The PDK used here is ASAP7 with modified .lib files: the timing, capacitance and power values were changed, while the .lef, .gds and wire RC files are unchanged. All results below are for the modified .lib, and differ from what the original PDK gives.

## src/rtl/exe_alu_stage_pkg.sv

```systemverilog
// Shared execute-stage definitions: widths, ALUOp codes and FSM states.
package exe_alu_stage_pkg;

    localparam int XLEN    = 32;
    localparam int ALUOP_W = 8;
    localparam int RADDR_W = 5;
    localparam int SHAMT_W = 5;

    localparam logic RST_ENABLE  = 1'b0;
    localparam logic WRT_ENABLE  = 1'b1;
    localparam logic WRT_DISABLE = 1'b0;

    localparam logic [ALUOP_W-1:0] ALU_ZERO  = 8'h00;
    localparam logic [ALUOP_W-1:0] ALU_ADDI  = 8'h20;
    localparam logic [ALUOP_W-1:0] ALU_ANDI  = 8'h24;
    localparam logic [ALUOP_W-1:0] ALU_ORI   = 8'h25;
    localparam logic [ALUOP_W-1:0] ALU_XORI  = 8'h26;
    localparam logic [ALUOP_W-1:0] ALU_SLTI  = 8'h2a;
    localparam logic [ALUOP_W-1:0] ALU_SLTIU = 8'h2b;
    localparam logic [ALUOP_W-1:0] ALU_SLLI  = 8'h7c;

    typedef enum logic {
        EXE_IDLE  = 1'b0,
        EXE_SHIFT = 1'b1
    } exe_state_e;

endpackage

```

## src/rtl/exe_alu_stage_serial_shifter.sv

```systemverilog
// One-bit-per-cycle left shifter, built only with EXE_SERIAL_SHIFT_EN.
`ifdef EXE_SERIAL_SHIFT_EN
module exe_serial_shifter
    import exe_alu_stage_pkg::*;
(
    input  logic               clk,
    input  logic               rst,
    input  logic               start,
    input  logic [SHAMT_W-1:0] shamt,
    input  logic [XLEN-1:0]    din,
    output logic               done,
    output logic [XLEN-1:0]    dout
);

    localparam logic [SHAMT_W-1:0] CNT_ONE = 1;

    logic [SHAMT_W-1:0] cnt_q, cnt_d;
    logic [XLEN-1:0]    data_q, data_d;

    // First bit is shifted on the start edge so shamt shifts take shamt cycles.
    always_comb begin
        cnt_d  = cnt_q;
        data_d = data_q;
        if (start) begin
            data_d = din << 1;
            cnt_d  = shamt - CNT_ONE;
        end else if (cnt_q != '0) begin
            data_d = data_q << 1;
            cnt_d  = cnt_q - CNT_ONE;
        end
    end

    always_ff @(posedge clk) begin
        if (rst == RST_ENABLE) begin
            cnt_q  <= '0;
            data_q <= '0;
        end else begin
            cnt_q  <= cnt_d;
            data_q <= data_d;
        end
    end

    assign done = (cnt_q == '0);
    assign dout = data_q;

endmodule
`endif

```

## src/rtl/exe_alu_stage.sv

```systemverilog
// Execute stage: I-type ALU, EXE_MEM output register and shift FSM.
// EXE_SERIAL_SHIFT_EN selects a serial SLLI instead of a barrel shift.
module exe_alu_stage
    import exe_alu_stage_pkg::*;
(
    input  logic               clk_i_EXE,
    input  logic               rst_i_EXE,
    input  logic               valid_i_EXE,
    input  logic [ALUOP_W-1:0] ALUOp_i_EXE,
    input  logic               regWrite_i_EXE,
    input  logic [RADDR_W-1:0] rd_i_EXE,
    input  logic [XLEN-1:0]    rs1_data_i_EXE,
    input  logic [XLEN-1:0]    imm_i_EXE,
    input  logic               stall_i_EXE,
    output logic               busy_o_EXE,
    output logic               valid_o_EXE,
    output logic [XLEN-1:0]    result_o_EXE,
    output logic [RADDR_W-1:0] rd_o_EXE,
    output logic               regWrite_o_EXE
);

    exe_state_e         state_q, state_d;
    logic               valid_q, valid_d;
    logic [XLEN-1:0]    result_q, result_d;
    logic [RADDR_W-1:0] rd_q, rd_d;
    logic               wr_q, wr_d;

    logic               accept;
    logic               op_ok;
    logic               wr_en;
    logic [XLEN-1:0]    alu_res;
    logic [SHAMT_W-1:0] shamt;
    logic               slt;
    logic               sltu;

    assign shamt      = imm_i_EXE[SHAMT_W-1:0];
    assign slt        = $signed(rs1_data_i_EXE) < $signed(imm_i_EXE);
    assign sltu       = rs1_data_i_EXE < imm_i_EXE;
    assign busy_o_EXE = stall_i_EXE | (state_q != EXE_IDLE);
    assign accept     = valid_i_EXE & ~busy_o_EXE;

    always_comb begin
        alu_res = '0;
        op_ok   = 1'b1;
        unique case (ALUOp_i_EXE)
            ALU_ADDI:  alu_res = rs1_data_i_EXE + imm_i_EXE;
            ALU_ANDI:  alu_res = rs1_data_i_EXE & imm_i_EXE;
            ALU_ORI:   alu_res = rs1_data_i_EXE | imm_i_EXE;
            ALU_XORI:  alu_res = rs1_data_i_EXE ^ imm_i_EXE;
            ALU_SLTI:  alu_res = {{(XLEN-1){1'b0}}, slt};
            ALU_SLTIU: alu_res = {{(XLEN-1){1'b0}}, sltu};
`ifdef EXE_SERIAL_SHIFT_EN
            // Only the shamt==0 case bypasses the serial shifter.
            ALU_SLLI:  alu_res = rs1_data_i_EXE;
`else
            ALU_SLLI:  alu_res = rs1_data_i_EXE << shamt;
`endif
            default:   op_ok   = 1'b0;
        endcase
    end

    assign wr_en = regWrite_i_EXE & op_ok & (rd_i_EXE != '0);

`ifdef EXE_SERIAL_SHIFT_EN
    logic               sh_start;
    logic               sh_done;
    logic [XLEN-1:0]    sh_dout;
    logic [RADDR_W-1:0] prd_q, prd_d;
    logic               pwr_q, pwr_d;

    assign sh_start = accept & (ALUOp_i_EXE == ALU_SLLI) & (shamt != '0);

    exe_serial_shifter u_shifter (
        .clk   (clk_i_EXE),
        .rst   (rst_i_EXE),
        .start (sh_start),
        .shamt (shamt),
        .din   (rs1_data_i_EXE),
        .done  (sh_done),
        .dout  (sh_dout)
    );
`endif

    always_comb begin
        state_d  = state_q;
        valid_d  = valid_q;
        result_d = result_q;
        rd_d     = rd_q;
        wr_d     = wr_q;
`ifdef EXE_SERIAL_SHIFT_EN
        prd_d    = prd_q;
        pwr_d    = pwr_q;
`endif
        unique case (state_q)
            EXE_IDLE: begin
`ifdef EXE_SERIAL_SHIFT_EN
                if (sh_start) begin
                    state_d = EXE_SHIFT;
                    valid_d = 1'b0;
                    prd_d   = rd_i_EXE;
                    pwr_d   = wr_en;
                end else
`endif
                if (accept) begin
                    valid_d  = 1'b1;
                    result_d = alu_res;
                    rd_d     = rd_i_EXE;
                    wr_d     = wr_en;
                end else if (!stall_i_EXE) begin
                    valid_d = 1'b0;
                end
            end
            EXE_SHIFT: begin
`ifdef EXE_SERIAL_SHIFT_EN
                // A stall at completion parks here with the count at zero.
                if (!stall_i_EXE) begin
                    if (sh_done) begin
                        state_d  = EXE_IDLE;
                        valid_d  = 1'b1;
                        result_d = sh_dout;
                        rd_d     = prd_q;
                        wr_d     = pwr_q;
                    end else begin
                        valid_d = 1'b0;
                    end
                end
`else
                state_d = EXE_IDLE;
`endif
            end
            default: state_d = EXE_IDLE;
        endcase
    end

    always_ff @(posedge clk_i_EXE) begin
        if (rst_i_EXE == RST_ENABLE) begin
            state_q  <= EXE_IDLE;
            valid_q  <= 1'b0;
            result_q <= '0;
            rd_q     <= '0;
            wr_q     <= WRT_DISABLE;
`ifdef EXE_SERIAL_SHIFT_EN
            prd_q    <= '0;
            pwr_q    <= WRT_DISABLE;
`endif
        end else begin
            state_q  <= state_d;
            valid_q  <= valid_d;
            result_q <= result_d;
            rd_q     <= rd_d;
            wr_q     <= wr_d;
`ifdef EXE_SERIAL_SHIFT_EN
            prd_q    <= prd_d;
            pwr_q    <= pwr_d;
`endif
        end
    end

    assign valid_o_EXE    = valid_q;
    assign result_o_EXE   = result_q;
    assign rd_o_EXE       = rd_q;
    assign regWrite_o_EXE = wr_q;

endmodule

```

## config.mk

```make
export PLATFORM = asap7
export DESIGN_NAME = exe_alu_stage
export DESIGN_NICKNAME = d
export VERILOG_FILES = /design/src/rtl/exe_alu_stage_pkg.sv /design/src/rtl/exe_alu_stage_serial_shifter.sv /design/src/rtl/exe_alu_stage.sv
export SDC_FILE = /design/constraint.sdc
export NUM_CORES = 1
export LEC_CHECK = 0
export BC_NLDM_LIB_FILES = /design/modified/asap7sc7p5t_AO_RVT_FF_nldm_211120.lib /design/modified/asap7sc7p5t_INVBUF_RVT_FF_nldm_220122.lib /design/modified/asap7sc7p5t_OA_RVT_FF_nldm_211120.lib /design/modified/asap7sc7p5t_SIMPLE_RVT_FF_nldm_211120.lib /design/modified/asap7sc7p5t_SEQ_RVT_FF_nldm_220123.lib
export BUFFER_PORTS_ARGS = -buffer_cell BUFx2_ASAP7_75t_R
export CAP_MARGIN = 20
export CORE_ASPECT_RATIO = 1.1
export CORE_MARGIN = 1
export CORE_UTILIZATION = 41
export CORNER = BC
export DETAILED_ROUTE_END_ITERATION = 6
export PLACE_DENSITY = 0.65
export RECOVER_POWER = 100
export SETUP_SLACK_MARGIN = 20.0
export SLEW_MARGIN = 25
export SYNTH_ARGS = -nofsm -noshare
export SYNTH_HDL_FRONTEND = slang
export SYNTH_HIERARCHICAL = 1
export SYNTH_MINIMUM_KEEP_SIZE = 0
export SYNTH_SLANG_ARGS = --single-unit
```

## constraint.sdc

```tcl
# times in ps, capacitances in fF
create_clock -name clk_i_EXE -period 1080 [get_ports clk_i_EXE]
set_clock_uncertainty 15 [all_clocks]
set_input_delay 216 -clock clk_i_EXE [delete_from_list [all_inputs] [get_ports clk_i_EXE]]
set_output_delay 216 -clock clk_i_EXE [all_outputs]
set_load 0.5 [all_outputs]
```

## asap7_excerpts/config.mk

```make
# From asap7/config.mk (excerpt)
# The design's config.mk overrides what is set with ?=.
export DONT_USE_CELLS          = *x1p*_ASAP7* *xp*_ASAP7*
export DONT_USE_CELLS          += SDF* ICG*
export IO_PLACER_H             ?= M4
export IO_PLACER_V             ?= M5
export MIN_ROUTING_LAYER       ?= M2
export MIN_CLK_ROUTING_LAYER   ?= M4
export MAX_ROUTING_LAYER       ?= M7
```

## asap7_excerpts/tech.lef

```lef
# From asap7/lef/asap7_tech_1x_201209.lef (excerpt)
LAYER M1
  TYPE ROUTING ;
  DIRECTION VERTICAL ;
  PITCH 0.036 ;
  WIDTH 0.018 ;
END M1
LAYER M2
  TYPE ROUTING ;
  DIRECTION HORIZONTAL ;
  WIDTH 0.018 ;
  PITCH 0.045 0.036 ;
END M2
LAYER M3
  TYPE ROUTING ;
  DIRECTION VERTICAL ;
  PITCH 0.036 ;
  WIDTH 0.018 ;
END M3
LAYER M4
  TYPE ROUTING ;
  DIRECTION HORIZONTAL ;
  PITCH 0.048 ;
  WIDTH 0.024 ;
END M4
LAYER M5
  TYPE ROUTING ;
  DIRECTION VERTICAL ;
  PITCH 0.048 ;
  WIDTH 0.024 ;
END M5
LAYER M6
  TYPE ROUTING ;
  DIRECTION HORIZONTAL ;
  PITCH 0.064 ;
  WIDTH 0.032 ;
END M6
LAYER M7
  TYPE ROUTING ;
  DIRECTION VERTICAL ;
  PITCH 0.064 ;
  WIDTH 0.032 ;
  TYPE ROUTING ;
  DIRECTION VERTICAL ;
END M7
# From asap7/lef/asap7sc7p5t_28_R_1x_220121a.lef (excerpt)
SITE asap7sc7p5t
  CLASS CORE ;
  SIZE 0.054 BY 0.270 ;
END asap7sc7p5t
```

## asap7_excerpts/setRC.tcl

```tcl
# From asap7/setRC.tcl (excerpt)
# Resistance in kohm and capacitance in fF, per um of wire. Final timing uses extracted values instead.
set_layer_rc -layer M2 -resistance 4.62311E-02 -capacitance 1.84542E-01
set_layer_rc -layer M3 -resistance 3.63251E-02 -capacitance 1.53955E-01
set_layer_rc -layer M4 -resistance 2.03083E-02 -capacitance 1.89434E-01
set_layer_rc -layer M5 -resistance 1.93005E-02 -capacitance 1.71593E-01
set_layer_rc -layer M6 -resistance 1.18619E-02 -capacitance 1.76146E-01
set_layer_rc -layer M7 -resistance 1.25311E-02 -capacitance 1.47030E-01
set_wire_rc -signal -resistance 3.23151E-02 -capacitance 1.73323E-01
set_wire_rc -clock -resistance 5.13971E-02 -capacitance 1.44549E-01
```

## asap7_excerpts/modified/cells.lib

```liberty
/* Modified .lib (not the original ASAP7 values) */
/* An excerpt, not the whole library; the values are the modified ones that the flow read. Cells:
   for some kinds of gate, the type with the most instances after synthesis of the first run. Some
   cells of the worst setup path after synthesis of the first run are included. Delay tables are
   given for some arcs of that path, cut to the rows and columns near its slews and loads. Where
   several tables fit an arc's edges, the slowest sets its delay; tables that set no delay on this
   path are left out. The other tables are samples, cut to their first index points. All files have
   the units and conditions of the first. Other cells, attributes and tables are omitted. */
/* /design/modified/asap7sc7p5t_AO_RVT_FF_nldm_211120.lib (modified) */
library (asap7sc7p5t_AO_RVT_FF_nldm_211120) {
  delay_model : table_lookup;
  capacitive_load_unit (1,ff);
  leakage_power_unit : "1pW";
  time_unit : "1ps";
  voltage_unit : "1V";
  nom_voltage : 0.77;
  lu_table_template (delay_template_7x7_x1) {
    variable_1 : input_net_transition;
    variable_2 : total_output_net_capacitance;
  }
  power_lut_template (power_template_7x7_x1) {
    variable_1 : input_transition_time;
    variable_2 : total_output_net_capacitance;
  }
  cell (AO21x1_ASAP7_75t_R) {
    area : 0.08748;
    leakage_power () {
      value : 155.829;
    }
    pin (Y) {
      direction : output;
      function : "(A1 * A2) + (B)";
      internal_power () {
        related_pin : "B";
        when : "(!A1 * !A2)";
        rise_power (power_template_7x7_x1) {
          index_1 ("5, 10");
          index_2 ("0.72, 1.44");
          values ( \
            "0.193073, 0.202156", \
            "0.183802, 0.191276" \
          );
        }
      }
    }
    pin (A1) {
      direction : input;
      capacitance : 0.77501;
      rise_capacitance : 0.77501;
      fall_capacitance : 0.764496;
    }
    pin (A2) {
      direction : input;
      capacitance : 0.792716;
      rise_capacitance : 0.792716;
      fall_capacitance : 0.792501;
    }
    pin (B) {
      direction : input;
      capacitance : 0.793079;
      rise_capacitance : 0.783523;
      fall_capacitance : 0.793079;
    }
  }
  cell (AO221x2_ASAP7_75t_R) {
    area : 0.16038;
    pin (Y) {
      direction : output;
      function : "(A1 * A2) + (B1 * B2) + (C)";
      timing () {
        related_pin : "A1";
        timing_sense : positive_unate;
        timing_type : combinational;
        when : "(A2 * !B1 * !B2 * !C)";
        cell_rise (delay_template_7x7_x1) {
          index_1 ("10, 20, 40");
          index_2 ("1.44, 2.88, 5.76");
          values ( \
            "34.7912, 38.7969, 45.4053", \
            "38.8103, 42.8382, 49.4279", \
            "46.8154, 50.8076, 57.3907" \
          );
        }
      }
    }
    pin (A1) {
      direction : input;
      capacitance : 0.65493;
      rise_capacitance : 0.645869;
      fall_capacitance : 0.65493;
    }
    pin (A2) {
      direction : input;
      capacitance : 0.611786;
      rise_capacitance : 0.609166;
      fall_capacitance : 0.611786;
    }
    pin (B1) {
      direction : input;
      capacitance : 0.713286;
      rise_capacitance : 0.713176;
      fall_capacitance : 0.713286;
    }
    pin (B2) {
      direction : input;
      capacitance : 0.671414;
      rise_capacitance : 0.671414;
      fall_capacitance : 0.665551;
    }
    pin (C) {
      direction : input;
      capacitance : 0.667497;
      rise_capacitance : 0.658378;
      fall_capacitance : 0.667497;
    }
  }
}
/* /design/modified/asap7sc7p5t_INVBUF_RVT_FF_nldm_220122.lib (modified) */
library (asap7sc7p5t_INVBUF_RVT_FF_nldm_211120) {
  lu_table_template (delay_template_7x7_x1) {
    variable_1 : input_net_transition;
    variable_2 : total_output_net_capacitance;
  }
  cell (BUFx2_ASAP7_75t_R) {
    area : 0.0729;
    leakage_power () {
      value : 90.4577;
    }
    pin (Y) {
      direction : output;
      function : "A";
    }
    pin (A) {
      direction : input;
      capacitance : 0.588583;
      rise_capacitance : 0.588583;
      fall_capacitance : 0.58824;
    }
  }
  cell (BUFx6f_ASAP7_75t_R) {
    area : 0.1458;
    pin (Y) {
      direction : output;
      function : "A";
      timing () {
        related_pin : "A";
        timing_sense : positive_unate;
        timing_type : combinational;
        cell_rise (delay_template_7x7_x1) {
          index_1 ("5, 10");
          index_2 ("2.88, 5.76, 11.52");
          values ( \
            "15.2043, 17.5145, 21.5095", \
            "17.3471, 19.6456, 23.6059" \
          );
        }
      }
    }
    pin (A) {
      direction : input;
      capacitance : 1.35982;
      rise_capacitance : 1.35982;
      fall_capacitance : 1.35621;
    }
  }
  cell (INVx1_ASAP7_75t_R) {
    area : 0.04374;
    leakage_power () {
      value : 53.1644;
    }
    pin (Y) {
      direction : output;
      function : "!A";
      timing () {
        related_pin : "A";
        timing_sense : negative_unate;
        timing_type : combinational;
        cell_rise (delay_template_7x7_x1) {
          index_1 ("5, 10");
          index_2 ("0.72, 1.44, 2.88");
          values ( \
            "8.44282, 11.6531, 17.9393", \
            "10.8454, 14.3868, 20.6446" \
          );
        }
      }
    }
    pin (A) {
      direction : input;
      capacitance : 0.895668;
      rise_capacitance : 0.895618;
      fall_capacitance : 0.895668;
    }
  }
}
/* /design/modified/asap7sc7p5t_OA_RVT_FF_nldm_211120.lib (modified) */
library (asap7sc7p5t_OA_RVT_FF_nldm_211120) {
  lu_table_template (delay_template_7x7_x1) {
    variable_1 : input_net_transition;
    variable_2 : total_output_net_capacitance;
  }
  power_lut_template (power_template_7x7_x1) {
    variable_1 : input_transition_time;
    variable_2 : total_output_net_capacitance;
  }
  cell (OA211x2_ASAP7_75t_R) {
    area : 0.11664;
    leakage_power () {
      value : 167.002;
    }
    pin (Y) {
      direction : output;
      function : "(A1 * B * C) + (A2 * B * C)";
      internal_power () {
        related_pin : "C";
        when : "(!A1 * A2 * B)";
        rise_power (power_template_7x7_x1) {
          index_1 ("5, 10, 20");
          index_2 ("1.44, 2.88");
          values ( \
            "0.326526, 0.335062", \
            "0.323498, 0.331745", \
            "0.319739, 0.326707" \
          );
        }
      }
    }
    pin (A1) {
      direction : input;
      capacitance : 0.698104;
      rise_capacitance : 0.692264;
      fall_capacitance : 0.698104;
    }
    pin (A2) {
      direction : input;
      capacitance : 0.735841;
      rise_capacitance : 0.735386;
      fall_capacitance : 0.735841;
    }
    pin (B) {
      direction : input;
      capacitance : 0.563752;
      rise_capacitance : 0.563752;
      fall_capacitance : 0.555075;
    }
    pin (C) {
      direction : input;
      capacitance : 0.576967;
      rise_capacitance : 0.576967;
      fall_capacitance : 0.566493;
    }
  }
  cell (OA21x2_ASAP7_75t_R) {
    area : 0.10206;
    pin (Y) {
      direction : output;
      function : "(A1 * B) + (A2 * B)";
      timing () {
        related_pin : "A1";
        timing_sense : positive_unate;
        timing_type : combinational;
        cell_rise (delay_template_7x7_x1) {
          index_1 ("5, 10, 20, 40");
          index_2 ("1.44, 2.88, 5.76");
          values ( \
            "20.6719, 24.0166, 29.7458", \
            "22.6035, 25.949, 31.6737", \
            "26.3069, 29.6179, 35.331", \
            "31.7348, 35.1287, 40.9099" \
          );
        }
      }
    }
    pin (A1) {
      direction : input;
      capacitance : 0.797681;
      rise_capacitance : 0.787055;
      fall_capacitance : 0.797681;
    }
    pin (A2) {
      direction : input;
      capacitance : 0.836552;
      rise_capacitance : 0.836552;
      fall_capacitance : 0.836463;
    }
    pin (B) {
      direction : input;
      capacitance : 0.820854;
      rise_capacitance : 0.820854;
      fall_capacitance : 0.811735;
    }
  }
}
/* /design/modified/asap7sc7p5t_SIMPLE_RVT_FF_nldm_211120.lib (modified) */
library (asap7sc7p5t_SIMPLE_RVT_FF_nldm_250407) {
  lu_table_template (delay_template_7x7) {
    variable_1 : input_net_transition;
    variable_2 : total_output_net_capacitance;
  }
  cell (AND2x2_ASAP7_75t_R) {
    area : 0.08748;
    cell_leakage_power : 84.0783;
    leakage_power () {
      value : 84.0783;
    }
    pin (Y) {
      direction : output;
      function : "(A * B)";
      timing () {
        related_pin : "B";
        timing_sense : positive_unate;
        timing_type : combinational;
        cell_rise (delay_template_7x7) {
          index_1 ("10, 20");
          index_2 ("1.44, 2.88");
          values ( \
            "21.1298, 24.4304", \
            "24.6497, 27.9486" \
          );
        }
      }
    }
    pin (A) {
      direction : input;
      capacitance : 0.593803;
      rise_capacitance : 0.593803;
      fall_capacitance : 0.581948;
    }
    pin (B) {
      direction : input;
      capacitance : 0.605862;
      rise_capacitance : 0.604946;
      fall_capacitance : 0.605862;
    }
  }
  cell (MAJx2_ASAP7_75t_R) {
    area : 0.13122;
    cell_leakage_power : 135.031;
    leakage_power () {
      value : 135.031;
    }
    pin (Y) {
      direction : output;
      function : "(A * B) + (A * C) + (B * C)";
      timing () {
        related_pin : "A";
        timing_sense : positive_unate;
        timing_type : combinational;
        cell_rise (delay_template_7x7) {
          index_1 ("5, 10, 20");
          index_2 ("1.44, 2.88");
          values ( \
            "30.6448, 35.386", \
            "33.3082, 38.042", \
            "38.5768, 43.2965" \
          );
        }
      }
    }
    pin (A) {
      direction : input;
      capacitance : 0.706295;
      rise_capacitance : 0.706295;
      fall_capacitance : 0.705968;
    }
    pin (B) {
      direction : input;
      capacitance : 1.33825;
      rise_capacitance : 1.32643;
      fall_capacitance : 1.33825;
    }
    pin (C) {
      direction : input;
      capacitance : 1.15245;
      rise_capacitance : 1.14973;
      fall_capacitance : 1.15245;
    }
  }
  cell (NAND2x1_ASAP7_75t_R) {
    area : 0.08748;
    cell_leakage_power : 104.423;
    leakage_power () {
      value : 104.423;
    }
    pin (Y) {
      direction : output;
      function : "(!A) + (!B)";
      timing () {
        related_pin : "A";
        timing_sense : negative_unate;
        timing_type : combinational;
        cell_rise (delay_template_7x7) {
          index_1 ("5, 10, 20");
          index_2 ("0.72, 1.44");
          values ( \
            "10.7018, 13.4649", \
            "12.9637, 15.7433", \
            "16.9661, 20.2734" \
          );
        }
      }
    }
    pin (A) {
      direction : input;
      capacitance : 1.34872;
      rise_capacitance : 1.34872;
      fall_capacitance : 1.30664;
    }
    pin (B) {
      direction : input;
      capacitance : 1.35069;
      rise_capacitance : 1.34868;
      fall_capacitance : 1.35069;
    }
  }
  cell (NOR2x1_ASAP7_75t_R) {
    area : 0.08748;
    cell_leakage_power : 50.4602;
    leakage_power () {
      value : 50.4602;
    }
    pin (Y) {
      direction : output;
      function : "(!A * !B)";
      timing () {
        related_pin : "A";
        timing_sense : negative_unate;
        timing_type : combinational;
        cell_rise (delay_template_7x7) {
          index_1 ("5, 10");
          index_2 ("0.72, 1.44, 2.88");
          values ( \
            "8.30596, 10.6185, 15.1415", \
            "9.79789, 12.1842, 16.7298" \
          );
        }
      }
    }
    pin (A) {
      direction : input;
      capacitance : 1.23107;
      rise_capacitance : 1.18961;
      fall_capacitance : 1.23107;
    }
    pin (B) {
      direction : input;
      capacitance : 1.24773;
      rise_capacitance : 1.24773;
      fall_capacitance : 1.24552;
    }
  }
  cell (OR3x1_ASAP7_75t_R) {
    area : 0.08748;
    cell_leakage_power : 68.4383;
    leakage_power () {
      value : 68.4383;
    }
    pin (Y) {
      direction : output;
      function : "(A) + (B) + (C)";
      timing () {
        related_pin : "A";
        timing_sense : positive_unate;
        timing_type : combinational;
        cell_rise (delay_template_7x7) {
          index_1 ("5, 10");
          index_2 ("0.72, 1.44, 2.88");
          values ( \
            "14.0796, 17.0132, 22.5118", \
            "16.063, 19.0003, 24.5095" \
          );
        }
      }
    }
    pin (A) {
      direction : input;
      capacitance : 0.738675;
      rise_capacitance : 0.738675;
      fall_capacitance : 0.737288;
    }
    pin (B) {
      direction : input;
      capacitance : 0.692901;
      rise_capacitance : 0.67965;
      fall_capacitance : 0.692901;
    }
    pin (C) {
      direction : input;
      capacitance : 0.730283;
      rise_capacitance : 0.715474;
      fall_capacitance : 0.730283;
    }
  }
  cell (XOR2x2_ASAP7_75t_R) {
    area : 0.16038;
    cell_leakage_power : 231.848;
    leakage_power () {
      value : 231.848;
    }
    pin (Y) {
      direction : output;
      function : "(A * !B) + (!A * B)";
      timing () {
        related_pin : "B";
        timing_sense : non_unate;
        timing_type : combinational;
        cell_rise (delay_template_7x7) {
          index_1 ("5, 10, 20, 40");
          index_2 ("2.88, 5.76");
          values ( \
            "43.2542, 50.602", \
            "45.9492, 53.2785", \
            "50.8001, 58.1332", \
            "58.0442, 65.3678" \
          );
        }
      }
    }
    pin (A) {
      direction : input;
      capacitance : 1.07549;
      rise_capacitance : 0.992217;
      fall_capacitance : 1.07549;
    }
    pin (B) {
      direction : input;
      capacitance : 1.16828;
      rise_capacitance : 1.16828;
      fall_capacitance : 1.16122;
    }
  }
}
/* /design/modified/asap7sc7p5t_SEQ_RVT_FF_nldm_220123.lib (modified) */
library (asap7sc7p5t_SEQ_RVT_FF_nldm_220123) {
  lu_table_template (delay_template_7x7) {
    variable_1 : input_net_transition;
    variable_2 : total_output_net_capacitance;
  }
  power_lut_template (passive_power_template_7x1) {
    variable_1 : input_transition_time;
  }
  cell (DFFHQNx1_ASAP7_75t_R) {
    area : 0.2916;
    leakage_power () {
      value : 280.298;
    }
    pin (QN) {
      direction : output;
      function : "IQN";
      timing () {
        related_pin : "CLK";
        timing_sense : non_unate;
        timing_type : rising_edge;
        cell_rise (delay_template_7x7) {
          index_1 ("5, 10");
          index_2 ("0.72, 1.44, 2.88");
          values ( \
            "56.7082, 62.3048, 71.4553", \
            "59.3507, 64.8804, 74.0413" \
          );
        }
      }
    }
    pin (CLK) {
      direction : input;
      capacitance : 0.52201;
      rise_capacitance : 0.517449;
      fall_capacitance : 0.52201;
      internal_power () {
        when : "(!D * !QN)";
        fall_power (passive_power_template_7x1) {
          index_1 ("5, 10");
          values ( \
            "0.897824, 0.890577" \
          );
        }
      }
    }
    pin (D) {
      direction : input;
      capacitance : 0.62135;
      rise_capacitance : 0.62135;
      fall_capacitance : 0.619256;
    }
    ff (IQN,IQNN) {
      clocked_on : "CLK";
      next_state : "!D";
    }
  }
}
```

The following results are with the modified .lib, not the original.
**The excerpt's cells in the synthesized netlist of the first run**

Instances and area:

| library cell | number | area (um^2) |
|---|---|---|
| INVx1 | 121 | 5.293 |
| AO21x1 | 102 | 8.923 |
| OA211x2 | 94 | 10.964 |
| BUFx2 | 87 | 6.342 |
| OR3x1 | 82 | 7.173 |
| AND2x2 | 80 | 6.998 |
| NAND2x1 | 79 | 6.911 |
| OA21x2 | 78 | 7.961 |
| MAJx2 | 53 | 6.955 |
| DFFHQNx1 | 39 | 11.372 |
| XOR2x2 | 39 | 6.255 |
| NOR2x1 | 15 | 1.312 |
| BUFx6f | 8 | 1.166 |
| AO221x2 | 1 | 0.160 |
| types not in the excerpt (33) | 300 | 37.864 |
| total | 1178 | 125.650 |

**Cell delays on the worst setup path before layout of the first run**

Ideal clock, no wire load.

- Path kind: input to register
- Input arrival: 216.0 ps

Arc by arc:

| library cell | arc | transitions | slew at the input (ps) | output load (fF) | cell delay (ps) |
|---|---|---|---|---|---|
| BUFx6f | A -> Y | rise -> rise | 0.0 | 10.49 | 18.7 |
| XOR2x2 | B -> Y | rise -> rise | 18.8 | 4.46 | 54.2 |
| AND4x2 | A -> Y | rise -> rise | 29.2 | 3.47 | 45.2 |
| OA21x2 | A2 -> Y | rise -> rise | 24.5 | 3.57 | 31.1 |
| OA211x2 | A1 -> Y | rise -> rise | 19.9 | 3.85 | 36.6 |
| OA21x2 | A1 -> Y | rise -> rise | 22.8 | 3.24 | 31.1 |
| AO221x2 | A1 -> Y | rise -> rise | 18.5 | 2.00 | 39.8 |
| AND2x2 | B -> Y | rise -> rise | 17.4 | 0.79 | 22.2 |
| OA21x2 | A1 -> Y | rise -> rise | 8.9 | 0.62 | 20.3 |

- Arrival: 515.3 ps
- Required time: 1039.3 ps
- Path slack: 524.0 ps

The following results are with the modified .lib, not the original.
==> summary.md, run 1 <==
| Metric | Value |
|---|---|
| Register bit total from synthesis | `39` |
| Final setup vio count | `0` |
| Ys flop type | `DFFHQNx1` |
| CTS clock-pin slew for the worst setup and hold paths | `25 ps` |
| Sequential-to-total area share from yosys stat | `9.051%` |
| RSZ-0062 raised after global routing | `false` |
| Core area | `300.9 um^2` |
| Total number of H-tree levels | `2` |
| Die Span Y | `20.36 um` |
| Combinational group share of total power | `65.3%` |
| Fmax | `1420 MHz` |
| Mapped Avg Cell Area | `0.1067 um^2` |
| Yosys cell types | `47` |
| Antenna Nets Post-Route | `0` |
| Worst EP required | `1109 ps` |
| CP endpoint kind | `register` |
| Post-Route WL | `approximately 3700 um` |
| DP HPWL | `2914 um` |
| Synthesized instance count | `1178` |
| Crit-path max FO | `40` |
| Critical Path Start Type | `input pin` |
| WHS Endpoint | `result_o_EXE[3]` |
| Power consumption | `0.0003313 W` |
| GRT M2 Usage | `26.23%` |
| DRC Markers | `0` |
| Via-to-Cell Ratio | `8.554` |
| Syn-to-layout area delta | `3.702%` |
| Layout cell share with drive strength beyond 1 | `48.41%` |
| Routed vias | `between 10000 and 15000` |
| I/O pin cnt | `122` |
| Total leakage power | `117.7 nW` |
| DIE AREA | `380.5 um^2` |
| Power Dens Cells | `between 2000 and 3000 nW/um^2` |
| FF-to-FF path depth | `6` |
| Fin crit share | `65.20%` |
| # clock sinks | `39` |
| Ys Warns | `32` |
| 1st-pass router iterations | `4` |
| Most frequent cells in the layout | `BUFx2, INVx1, AO21x1` |
| Worst path arrival time | `around 730 ps` |
| Gr ovfl total | `0` |
| M4 usage | `between 2 and 3%` |
| Hold_buf cts | `0` |
| Drt initial violations | `roughly 240` |
| Die extent in x | `around 19 um` |
| Max-cap viol count | `0` |
| Final WS setup | `375.8 ps` |
| Clock Power Share | `12.5%` |
| Tmin final | `between 700 and 800 ps` |
| GR Layer Usage M3 | `23.77%` |
| WL/cell | `about 2.8 um` |
| R2R Path End | `result_o_EXE[28]` |
| Most common cell after layout, fill and taps aside | `BUFx2` |
| Setup Crit Path Kind | `input pin to register` |
| CTS tree | `built` |
| # port buffers | `121` |
| Ant diodes | `0` |
| Mapped Area | `125.7 um^2` |
| Clock Latency Late Sink | `between 60 and 70 ps` |
| Register share of total power | `~22%` |
| TritonCTS buffer count | `5` |
| Worst Hold Class | `register to register` |
| Post-CTS setup buffer count | `0` |
| Slack of the worst reg-to-reg path | `843 ps` |
| Pin count of the biggest net entering global routing | `62` |
| PostCTS Resize Cnt | `0` |
| Syn Nets | `1260` |
| CTS Buffer Depth | `2` |
| Root buffer cell | `BUFx4` |
| GR peak layer | `M2` |
| Internal power | `0.0002120 W` |
| Slew @ Worst Pin | `254.1 ps` |
| Psw | `0.0001192 W` |
| FF-to-FF Start | `result_o_EXE[28]` |
| Num rows | `67` |
| Post-route setup TNS | `0 ps` |
| Worst rel slew slack | `about a fifth` |
| Final net count | `1279` |
| Number of global-route vias before repair | `slightly below 10000` |
| Total Routing Usage GR | `11.38%` |
| Run status | `finished, final reports clean` |
| VDD IR max | `approximately 1.9 mV` |
| Hold Startpoint | `result_o_EXE[3]` |
| Fin. max-slew vios | `0` |
| Post-synth ARST share | `0%` |
| Initial core utilization | `41.76%` |
| Routability congestion estimate | `between 0.6 and 0.7` |
| First-pass GRT wire length | `roughly 5400 um` |
| Worst Hold Depth | `1` |
| Hold Vio Cnt, Final | `0` |
| Sw Ratio | `35.99%` |
| Pre-CTS setup slack | `334.5 ps` |
## sequential cells by signal, indices dropped and copies added (netlist names)
| name | cells |
|---|---|
| rd_o_EXE | 5 |
| regWrite_o_EXE | 1 |
| valid_o_EXE | 1 |
| result_o_EXE | 32 |
## critical path, stage by stage
cell and delay (ps):
BUFx2 70, INVx1 104, BUFx2 73, OA211x2 57, AO21x1 37, OA21x2 42, OA21x2 26, OA211x2 39
AO221x1 37, AOI21x1 16
## per-layer routing
| layer | share of wire [%] | wire length (um) | vias to the layer above |
|---|---|---|---|
| M1 | - | - | 4243 |
| M2 | 35 | 1312 | 6191 |
| M3 | 49 | 1823 | 877 |
| M4 | 13 | 486 | 83 |
| M5 | 2.6 | 96 | 0 |
| M6 | 0 | 0 | 0 |
| M7 | 0 | 0 | - |
## cells in the mapped netlist (8+ instances only)
cell type,instances,area share [%]
AND4x1,20,1.6
BUFx6f,8,0.93
OA21x2,78,6.3
MAJx2,53,5.5
BUFx3,16,1.1
OR3x1,82,5.7
XNOR2x2,14,1.8
XOR2x2,39,5.0
OAI21x1,22,2.0
INVx1,121,4.2
AOI211x1,15,2.1
DFFHQNx1,39,9.1
OR4x1,19,1.5
AND2x2,80,5.6
AND3x1,28,1.9
AOI21x1,25,2.3
AO21x1,102,7.1
NOR2x1,15,1.0
NAND2x1,79,5.5
OR2x2,31,2.2
BUFx2,87,5.0
OA211x2,94,8.7
AO221x1,15,1.7
OA22x2,21,2.4
## power by group through the flow
stage	Clock, W	Sequential, W	Combinational [W]
after floorplan	0	0.0000758	0.000192
after global placement	0	0.0000760	0.000214
after detailed placement	0	0.0000760	0.000214
after CTS	0.0000414	0.0000734	0.000215
after global routing	0.0000434	0.0000736	0.000222
final	0.0000415	0.0000734	0.000216
## logic make-up after synthesis
family	Yosys count	synth area share, %
compound gates	411	38.52
simple gates	380	27.71
buf+inv	240	12.14
xor+xnor	55	7.043
fa+ha+maj	53	5.535
flops	39	9.051
## how the worst max path moves through the flow
stage | from | endpoint | slack (ps) | cells past startpoint
after CTS | imm_i_EXE[1] | result_o_EXE[23] | 400 | 10
after global placement | imm_i_EXE[1] | result_o_EXE[23] | 340 | 10
after global routing | imm_i_EXE[1] | result_o_EXE[23] | 367 | 10
after detailed placement | imm_i_EXE[1] | result_o_EXE[23] | 334 | 10
final | imm_i_EXE[1] | result_o_EXE[23] | 376 | 10
after floorplan | rs1_data_i_EXE[3] | result_o_EXE[30] | 524 | 9
## through the flow
stage                     hold slack, ps  cell area (um^2)  util (%)  cells
final                              57.96             130.3     43.31   1332
after global routing               59.88             130.3     43.31   1332
after CTS                          58.15             130.4     43.33   1332
after detailed placement           56.30             129.6     43.08   1324
after global placement             55.67             129.2     42.95   1321
after floorplan                    52.97             125.7         -   1178
## area by class of cell
class | count | area, um^2
fillers | 1665 | 170.6
inverters | 121 | 5.293
well taps | 134 | 3.907
multi-input cells | 899 | 99.20
clock inverters | 2 | 0.1166
clock buffers | 6 | 0.6269
repair buffers | 131 | 9.783
flip-flops and latches | 39 | 11.37
Note: power is estimated with default switching activity, not from simulation.
==> run 2: changes to the inputs <==
--- a/config.mk
+++ b/config.mk
@@ -13,7 +13,7 @@
 export CORE_UTILIZATION = 41
 export CORNER = BC
 export DETAILED_ROUTE_END_ITERATION = 6
-export PLACE_DENSITY = 0.65
+export PLACE_DENSITY = 0.68
 export RECOVER_POWER = 100
 export SETUP_SLACK_MARGIN = 20.0
 export SLEW_MARGIN = 25
==> constraint.sdc (replaced) <==
# times in ps, capacitances in fF
create_clock -name clk_i_EXE -period 593 [get_ports clk_i_EXE]
set_clock_uncertainty 15 [all_clocks]
set_input_delay 118.6 -clock clk_i_EXE [delete_from_list [all_inputs] [get_ports clk_i_EXE]]
set_output_delay 118.6 -clock clk_i_EXE [all_outputs]
set_load 0.5 [all_outputs]
The following results are with the modified .lib, not the original.
==> summary.md, run 2 (same netlist as run 1, synthesis figures left out) <==
| Metric | Value |
|---|---|
| RSZ-0062 raised after global routing | `false (unchanged)` |
| Fin. max-slew vios | `0 (unchanged)` |
| Core area | `300.9 um^2 (unchanged)` |
| Most frequent cells in the layout | `BUFx2, INVx1, AO21x1 (unchanged)` |
| Hold Startpoint | `result_o_EXE[3] (unchanged)` |
| Number of global-route vias before repair | `9882 (was 9829)` |
| Fin crit share | `86.60%` |
| 1st-pass router iterations | `4 (unchanged)` |
| Worst rel slew slack | `35.61% (was 20.60%)` |
| Worst Hold Class | `register to register (unchanged)` |
| Final net count | `1290 (was 1279)` |
| Max reg flops | `32 (unchanged)` |
| # clock sinks | `39 (unchanged)` |
| Num rows | `67 (unchanged)` |
| WHS Endpoint | `result_o_EXE[3] (unchanged)` |
| Final setup vio count | `0 (unchanged)` |
| Initial core utilization | `41.76% (unchanged)` |
| First-pass GRT wire length | `5421 um (was 5436 um)` |
| DP HPWL | `2930 um (was 2914 um)` |
| TritonCTS buffer count | `5 (unchanged)` |
| Ant diodes | `0 (unchanged)` |
| Max-cap viol count | `0 (unchanged)` |
| Total number of H-tree levels | `2 (unchanged)` |
| Fmax | `a little under 2000 MHz` |
| Combinational group share of total power | `65.5% (was 65.3%)` |
| Slew @ Worst Pin | `206.0 ps (was 254.1 ps)` |
| Pin count of the biggest net entering global routing | `52 (was 62)` |
| DRC Markers | `0 (unchanged)` |
| Root buffer cell | `BUFx4 (unchanged)` |
| I/O pin cnt | `122 (unchanged)` |
| Routed vias | `11390 (about the same)` |
| Gr ovfl total | `0 (unchanged)` |
| Hold Vio Cnt, Final | `0 (unchanged)` |
| CTS Buffer Depth | `2 (unchanged)` |
| CP endpoint kind | `register (unchanged)` |
| FF-to-FF path depth | `6 (unchanged)` |
| Worst EP required | `620 ps (was 1109 ps)` |
| Psw | `0.0002159 W (was 0.0001192 W)` |
| Clock Power Share | `12.2% (was 12.5%)` |
| Post-CTS setup buffer count | `0 (unchanged)` |
| Clock Latency Late Sink | `60 ps (was 61 ps)` |
| Register share of total power | `22.3% (was 22.2%)` |
| Run status | `finished, final reports clean (unchanged)` |
| Post-Route WL | `3689 um (was 3718 um)` |
| CTS tree | `built (unchanged)` |
| Worst path arrival time | `540 ps (was 733 ps)` |
| Routability congestion estimate | `0.6335 (was 0.6218)` |
| Antenna Nets Post-Route | `0 (unchanged)` |
| Finished Cell Area | `131.0 um^2 (was 130.3 um^2)` |
| Crit-path max FO | `42 (was 40)` |
| CTS clock-pin slew for the worst setup and hold paths | `23 ps (was 25 ps)` |
| Post-route setup TNS | `0 ps (unchanged)` |
| VDD IR max | `2.594 mV (was 1.912 mV)` |
| R2R Path End | `result_o_EXE[28] (unchanged)` |
| Most common cell after layout, fill and taps aside | `BUFx2 (unchanged)` |
| Setup Crit Path Kind | `input pin to register (unchanged)` |
| Power Dens Cells | `4584 nW/um^2 (was 2543 nW/um^2)` |
| WL/cell | `2.747 um (was 2.791 um)` |
| CP startpoint | `imm_i_EXE[0] (was imm_i_EXE[1])` |
| Layout cell share with drive strength beyond 1 | `48.80% (was 48.41%)` |
| Internal power | `0.0003843 W (was 0.0002120 W)` |
| PostCTS Resize Cnt | `0 (unchanged)` |
| Post-DP Area | `130.6 um^2 (was 129.6 um^2)` |
| Pre-CTS setup slack | `79.51 ps (was 334.5 ps)` |
| Total Routing Usage GR | `11.34% (was 11.38%)` |
| Hold_buf cts | `0 (unchanged)` |
| Die Span Y | `20.36 um (unchanged)` |
| Syn-to-layout area delta | `4.236% (was 3.702%)` |
| Worst Hold Depth | `1 (unchanged)` |
| Die extent in x | `18.69 um (unchanged)` |
| Via-to-Cell Ratio | `8.483 (was 8.554)` |
| FF-to-FF Start | `result_o_EXE[28] (unchanged)` |
| DIE AREA | `380.5 um^2 (unchanged)` |
| Tmin final | `513.5 ps` |
| Layout Utilization | `43.53% (was 43.31%)` |
| Final WS setup | `79.47 ps (was 375.8 ps)` |
| Fill cells | `1623 (was 1665)` |
| # port buffers | `121 (unchanged)` |
| Total leakage power | `118.5 nW (was 117.7 nW)` |
| Critical Path Start Type | `input pin (unchanged)` |
| Drt initial violations | `375 (was 239)` |
| Sw Ratio | `35.97% (was 35.99%)` |
| Slack of the worst reg-to-reg path | `348 ps (was 843 ps)` |
run 2: power by group through the flow:
stage	Clock, W	Sequential, W	Combinational, W
4_1_cts	0.0000736	0.000134	0.000391
3_5_place_dp	0	0.000138	0.000390
3_3_place_gp	0	0.000138	0.000389
6_report	0.0000733	0.000134	0.000393
5_1_grt	0.0000763	0.000134	0.000403
2_1_floorplan	0	0.000138	0.000350
run 2: how the worst max path moves through the flow:
stage	to	slack [ps]
floorplan	result_o_EXE[30]	134
CTS	result_o_EXE[19]	144
finish	result_o_EXE[23]	79
detailed placement	result_o_EXE[11]	80
global route	result_o_EXE[23]	69
global placement	result_o_EXE[28]	82
run 2: worst max-delay path: stages:
cell	delay, ps
BUFx3	17
BUFx2	81
INVx1	81
AOI21x1	27
AO21x1	43
OA21x2	42
OA21x2	26
OA211x2	40
AO221x1	38
AOI21x1	16
run 2: area by class of cell:
cell class / count / area (um^2) / area share, %
inverter: 121 / 5.293 / 4.041
clock buffer: 7 / 0.6561 / 0.5009
sequential: 39 / 11.37 / 8.683
timing repair buffer: 142 / 10.66 / 8.138
multi-input combinational: 899 / 99.03 / 75.61
tap: 134 / 3.907 / 2.983
clock inverter: 1 / 0.05832 / 0.04453
run 2: per-layer routing:
metal  routed length, um  vias to the layer above  GRT usage, %
M6                     0                        0             0
M3                  1794                      871         23.30
M4                   475                       95         2.539
M5                   107                        0         2.321
M2                  1312                     6162         26.63
M7                     0                        -             0
M1                     -                     4264             -
run 2: per-stage QoR:
stage / std cells / power [W] / hold slack, ps
after floorplan: 1178 / 0.0004879 / 52.97
after global placement: 1335 / 0.0005269 / 55.87
after detailed placement: 1335 / 0.0005283 / 55.68
after CTS: 1343 / 0.0005978 / 57.60
after global routing: 1343 / 0.0006134 / 60.19
final: 1343 / 0.0006003 / 57.61
==> run 3: changes to the inputs <==
--- a/config.mk
+++ b/config.mk
@@ -8,17 +8,17 @@
 export BC_NLDM_LIB_FILES = /design/modified/asap7sc7p5t_AO_RVT_FF_nldm_211120.lib /design/modified/asap7sc7p5t_INVBUF_RVT_FF_nldm_220122.lib /design/modified/asap7sc7p5t_OA_RVT_FF_nldm_211120.lib /design/modified/asap7sc7p5t_SIMPLE_RVT_FF_nldm_211120.lib /design/modified/asap7sc7p5t_SEQ_RVT_FF_nldm_220123.lib
 export BUFFER_PORTS_ARGS = -buffer_cell BUFx2_ASAP7_75t_R
 export CAP_MARGIN = 20
+export CELL_PAD_IN_SITES_DETAIL_PLACEMENT = 0
+export CELL_PAD_IN_SITES_GLOBAL_PLACEMENT = 2
 export CORE_ASPECT_RATIO = 1.1
 export CORE_MARGIN = 1
-export CORE_UTILIZATION = 41
+export CORE_UTILIZATION = 37
 export CORNER = BC
 export DETAILED_ROUTE_END_ITERATION = 6
-export PLACE_DENSITY = 0.68
+export PLACE_DENSITY = 0.87
 export RECOVER_POWER = 100
 export SETUP_SLACK_MARGIN = 20.0
 export SLEW_MARGIN = 25
 export SYNTH_ARGS = -nofsm -noshare
 export SYNTH_HDL_FRONTEND = slang
-export SYNTH_HIERARCHICAL = 1
-export SYNTH_MINIMUM_KEEP_SIZE = 0
 export SYNTH_SLANG_ARGS = --single-unit
==> constraint.sdc (replaced) <==
# times in ps, capacitances in fF
create_clock -name clk_i_EXE -period 500 [get_ports clk_i_EXE]
set_clock_uncertainty 15 [all_clocks]
set_input_delay 100 -clock clk_i_EXE [delete_from_list [all_inputs] [get_ports clk_i_EXE]]
set_output_delay 100 -clock clk_i_EXE [all_outputs]
set_load 0.5 [all_outputs]
The following results are with the modified .lib, not the original.
==> summary.md, run 3 <==
| Metric | Value |
|---|---|
| Yosys top cell area share | `9.051% (unchanged)` |
| Worst stage delay on the critical path | `65 ps (was 81 ps)` |
| Die extent in x | `19.57 um (was 18.69 um)` |
| Pin count of the biggest net entering global routing | `39 (was 52)` |
| Via-to-Cell Ratio | `8.272 (was 8.483)` |
| Sequential-to-total area share from yosys stat | `9.051% (unchanged)` |
| Synth area leaders | `DFFHQNx1, OA211x2, AO21x1 (unchanged)` |
| Max stage delay cell, worst path | `XOR2x2 (was INVx1)` |
| Cell taking the most area after synthesis | `DFFHQNx1 (unchanged)` |
| Hold_buf cts | `0 (unchanged)` |
| Worst hold slack | `47.13 ps (was 57.61 ps)` |
| Worst Hold Class | `input pin to register (was register to register)` |
| # clock sinks | `39 (unchanged)` |
| Gr ovfl total | `0 (unchanged)` |
| Largest family of logic cells by synthesized area | `compound AO/OA/AOI/OAI gates (unchanged)` |
| Final setup vio count | `0 (unchanged)` |
| DIE AREA | `417.4 um^2 (was 380.5 um^2)` |
| Most numerous cell in the Yosys netlist | `INVx1 (unchanged)` |
| Syn Nets | `1260 (unchanged)` |
| Slew @ Worst Pin | `138.9 ps (was 206.0 ps)` |
| Most frequent cells in the layout | `BUFx2, INVx1, AO21x1 (unchanged)` |
| Worst rel slew slack | `56.58% (was 35.61%)` |
| Layout cell share with drive strength beyond 1 | `50.20% (was 48.80%)` |
| Drt initial violations | `276 (was 375)` |
| Post-synth ARST share | `0% (unchanged)` |
| Most frequent cells after synthesis | `INVx1, AO21x1, OA211x2 (unchanged)` |
| Routed vias | `11460 (was 11390)` |
| Post-route setup TNS | `0 ps (unchanged)` |
| Fin crit share | `83.92%` |
| Antenna Nets Post-Route | `0 (unchanged)` |
| Final net count | `1324 (was 1290)` |
| Crit-path max FO | `10 (was 42)` |
| CTS tree | `built (unchanged)` |
| 1st-pass router iterations | `4 (unchanged)` |
| Max reg flops | `32 (unchanged)` |
| Hold Vio Cnt, Final | `0 (unchanged)` |
| WL M3 | `1948 um (was 1794 um)` |
| Post-synthesis xor/xnor area fraction | `7.043% (unchanged)` |
| Core area | `335.4 um^2 (was 300.9 um^2)` |
| Simple-gate share of the synthesized area | `27.71% (unchanged)` |
| Worst EP required | `526 ps (was 620 ps)` |
| Critical Path Start Type | `input pin (unchanged)` |
| Fmax | `2383 MHz` |
| Ys flop type | `DFFHQNx1 (unchanged)` |
| Num rows | `71 (was 67)` |
| Ant diodes | `0 (unchanged)` |
| RSZ-0062 raised after global routing | `false (unchanged)` |
| VDD IR max | `1.680 mV (was 2.594 mV)` |
| Total Routing Usage GR | `10.78% (was 11.34%)` |
| Routability congestion estimate | `0.6022 (was 0.6335)` |
| Mapped Avg Cell Area | `0.1067 um^2 (unchanged)` |
| DP HPWL | `3197 um (was 2930 um)` |
| Root buffer cell | `BUFx4 (unchanged)` |
| WL/cell | `2.782 um (was 2.747 um)` |
| DRC Markers | `0 (unchanged)` |
| Worst path arrival time | `446 ps (was 540 ps)` |
| Most common cell after layout, fill and taps aside | `BUFx2 (unchanged)` |
| Post-Route WL | `3853 um (was 3689 um)` |
| Ys Warns | `1 (was 32)` |
| # port buffers | `121 (unchanged)` |
| CTS Buffer Depth | `2 (unchanged)` |
| Power Dens Cells | `5360 nW/um^2 (was 4584 nW/um^2)` |
| Total leakage power | `121.8 nW (was 118.5 nW)` |
| Synthesized instance count | `1178 (unchanged)` |
| Yosys cell types | `47 (unchanged)` |
| Number of global-route vias before repair | `10020 (was 9882)` |
| PostCTS Resize Cnt | `0 (unchanged)` |
| CP startpoint | `rs1_data_i_EXE[4] (was imm_i_EXE[0])` |
| I/O pin cnt | `122 (unchanged)` |
| Clock Latency Late Sink | `60 ps (about the same)` |
| Run status | `finished, final reports clean (unchanged)` |
| Post-CTS setup buffer count | `0 (unchanged)` |
| Compound-Gate Fraction of Synth Area | `38.52% (unchanged)` |
| Register bit total from synthesis | `39 (unchanged)` |
| Fill cells | `1911 (was 1623)` |
| M4 wire len | `386 um (was 475 um)` |
| CTS clock-pin slew for the worst setup and hold paths | `25 ps (was 23 ps)` |
| Max-cap viol count | `0 (unchanged)` |
| Die Span Y | `21.33 um (was 20.36 um)` |
| Adder-Cell Fraction of Synth Area | `5.535% (unchanged)` |
| Critical path's top delay family | `XOR/XNOR gates (was compound AO/OA/AOI/OAI gates)` |
| M2 WL | `1443 um (was 1312 um)` |
| FF-to-FF Start | `result_o_EXE[28] (unchanged)` |
| Crit path buffers/inverters | `1 (was 3)` |
| Initial core utilization | `37.46% (was 41.76%)` |
| First-pass GRT wire length | `5652 um (was 5421 um)` |
| Total number of H-tree levels | `2 (unchanged)` |
| Hold Startpoint | `rd_i_EXE[4] (was result_o_EXE[3])` |
| Worst-path cell chain | `BUFx2 -> XOR2x2 -> AND5x1 -> OR3x1 -> AOI22x1 -> AO21x1 -> NAND2x1 -> XNOR2x2 -> AOI21x1 (was BUFx3 -> BUFx2 -> INVx1 -> AOI21x1 -> AO21x1 -> OA21x2 -> OA21x2 -> OA211x2 -> AO221x1 -> AOI21x1)` |
| Uppermost layer routed | `M5 (unchanged)` |
| TritonCTS buffer count | `5 (unchanged)` |
| CP endpoint kind | `register (unchanged)` |
| Syn-to-layout area delta | `7.241% (was 4.236%)` |
| Tmin final | `419.6 ps` |
| Mapped Area | `125.7 um^2 (unchanged)` |
| Setup Crit Path Kind | `input pin to register (unchanged)` |
| Fin. max-slew vios | `0 (unchanged)` |
-- run 3: kinds of logic (layout without fill, tap and decap cells) --
logic type / after synthesis / after routing
xor+xnor: 55 / 55
compound gates: 411 / 411
fa+ha+maj: 53 / 53
simple gates: 380 / 380
buf+inv: 240 / 305
flops: 39 / 39
-- run 3: cell type report --
cell class              count  area [um^2]  area share (%)
multi-input cells         899        99.19           73.61
clock inverters             2       0.1166         0.08656
repair buffers            176        14.01           10.40
flip-flops and latches     39        11.37           8.440
inverters                 121        5.293           3.928
clock buffers               6       0.6269          0.4653
well taps                 142        4.141           3.073
-- run 3: metal layers --
metal,vias up,GRT usage [%]
M1,4331,-
M2,6323,24.11
M3,722,23.46
M4,81,2.582
M5,0,1.711
M6,0,0
M7,-,0
-- run 3: path summary, 6_finish.rpt --
path                                          to  cells past startpoint  slack, ps
worst max-delay path            result_o_EXE[21]                      9         80
worst min-delay path                 rd_o_EXE[4]                      2         47
worst max register to register  result_o_EXE[28]                      6        263
worst min register to register  result_o_EXE[22]                      1         58
-- run 3: worst reg2reg max path, delay by kind of cell (launching register included) --
kind	cells	stage delay (ps)
buffers and inverters	2	34
AO/OA/AOI/OAI	3	81
AND/OR/NAND/NOR	1	33
flip-flops	1	65
-- run 3: report_power, final --
part | switching [W] | internal [W]
sequential | 0.00000366 | 0.000155
combinational | 0.000213 | 0.000264
clock | 0.0000426 | 0.0000444
-- run 3: per-stage QoR --
step | area, um^2 | cells | setup WS, ps | utilization [%] | power, W
2_1_floorplan | 125.7 | 1178 | 60.01 | - | 0.0005786
3_3_place_gp | 134.2 | 1377 | 30.46 | 40.02 | 0.0006367
3_5_place_dp | 134.2 | 1377 | 28.52 | 40.02 | 0.0006378
4_1_cts | 135.0 | 1385 | 97.25 | 40.25 | 0.0007207
5_1_grt | 134.7 | 1385 | 73.63 | 40.18 | 0.0007390
6_report | 134.7 | 1385 | 80.38 | 40.18 | 0.0007222
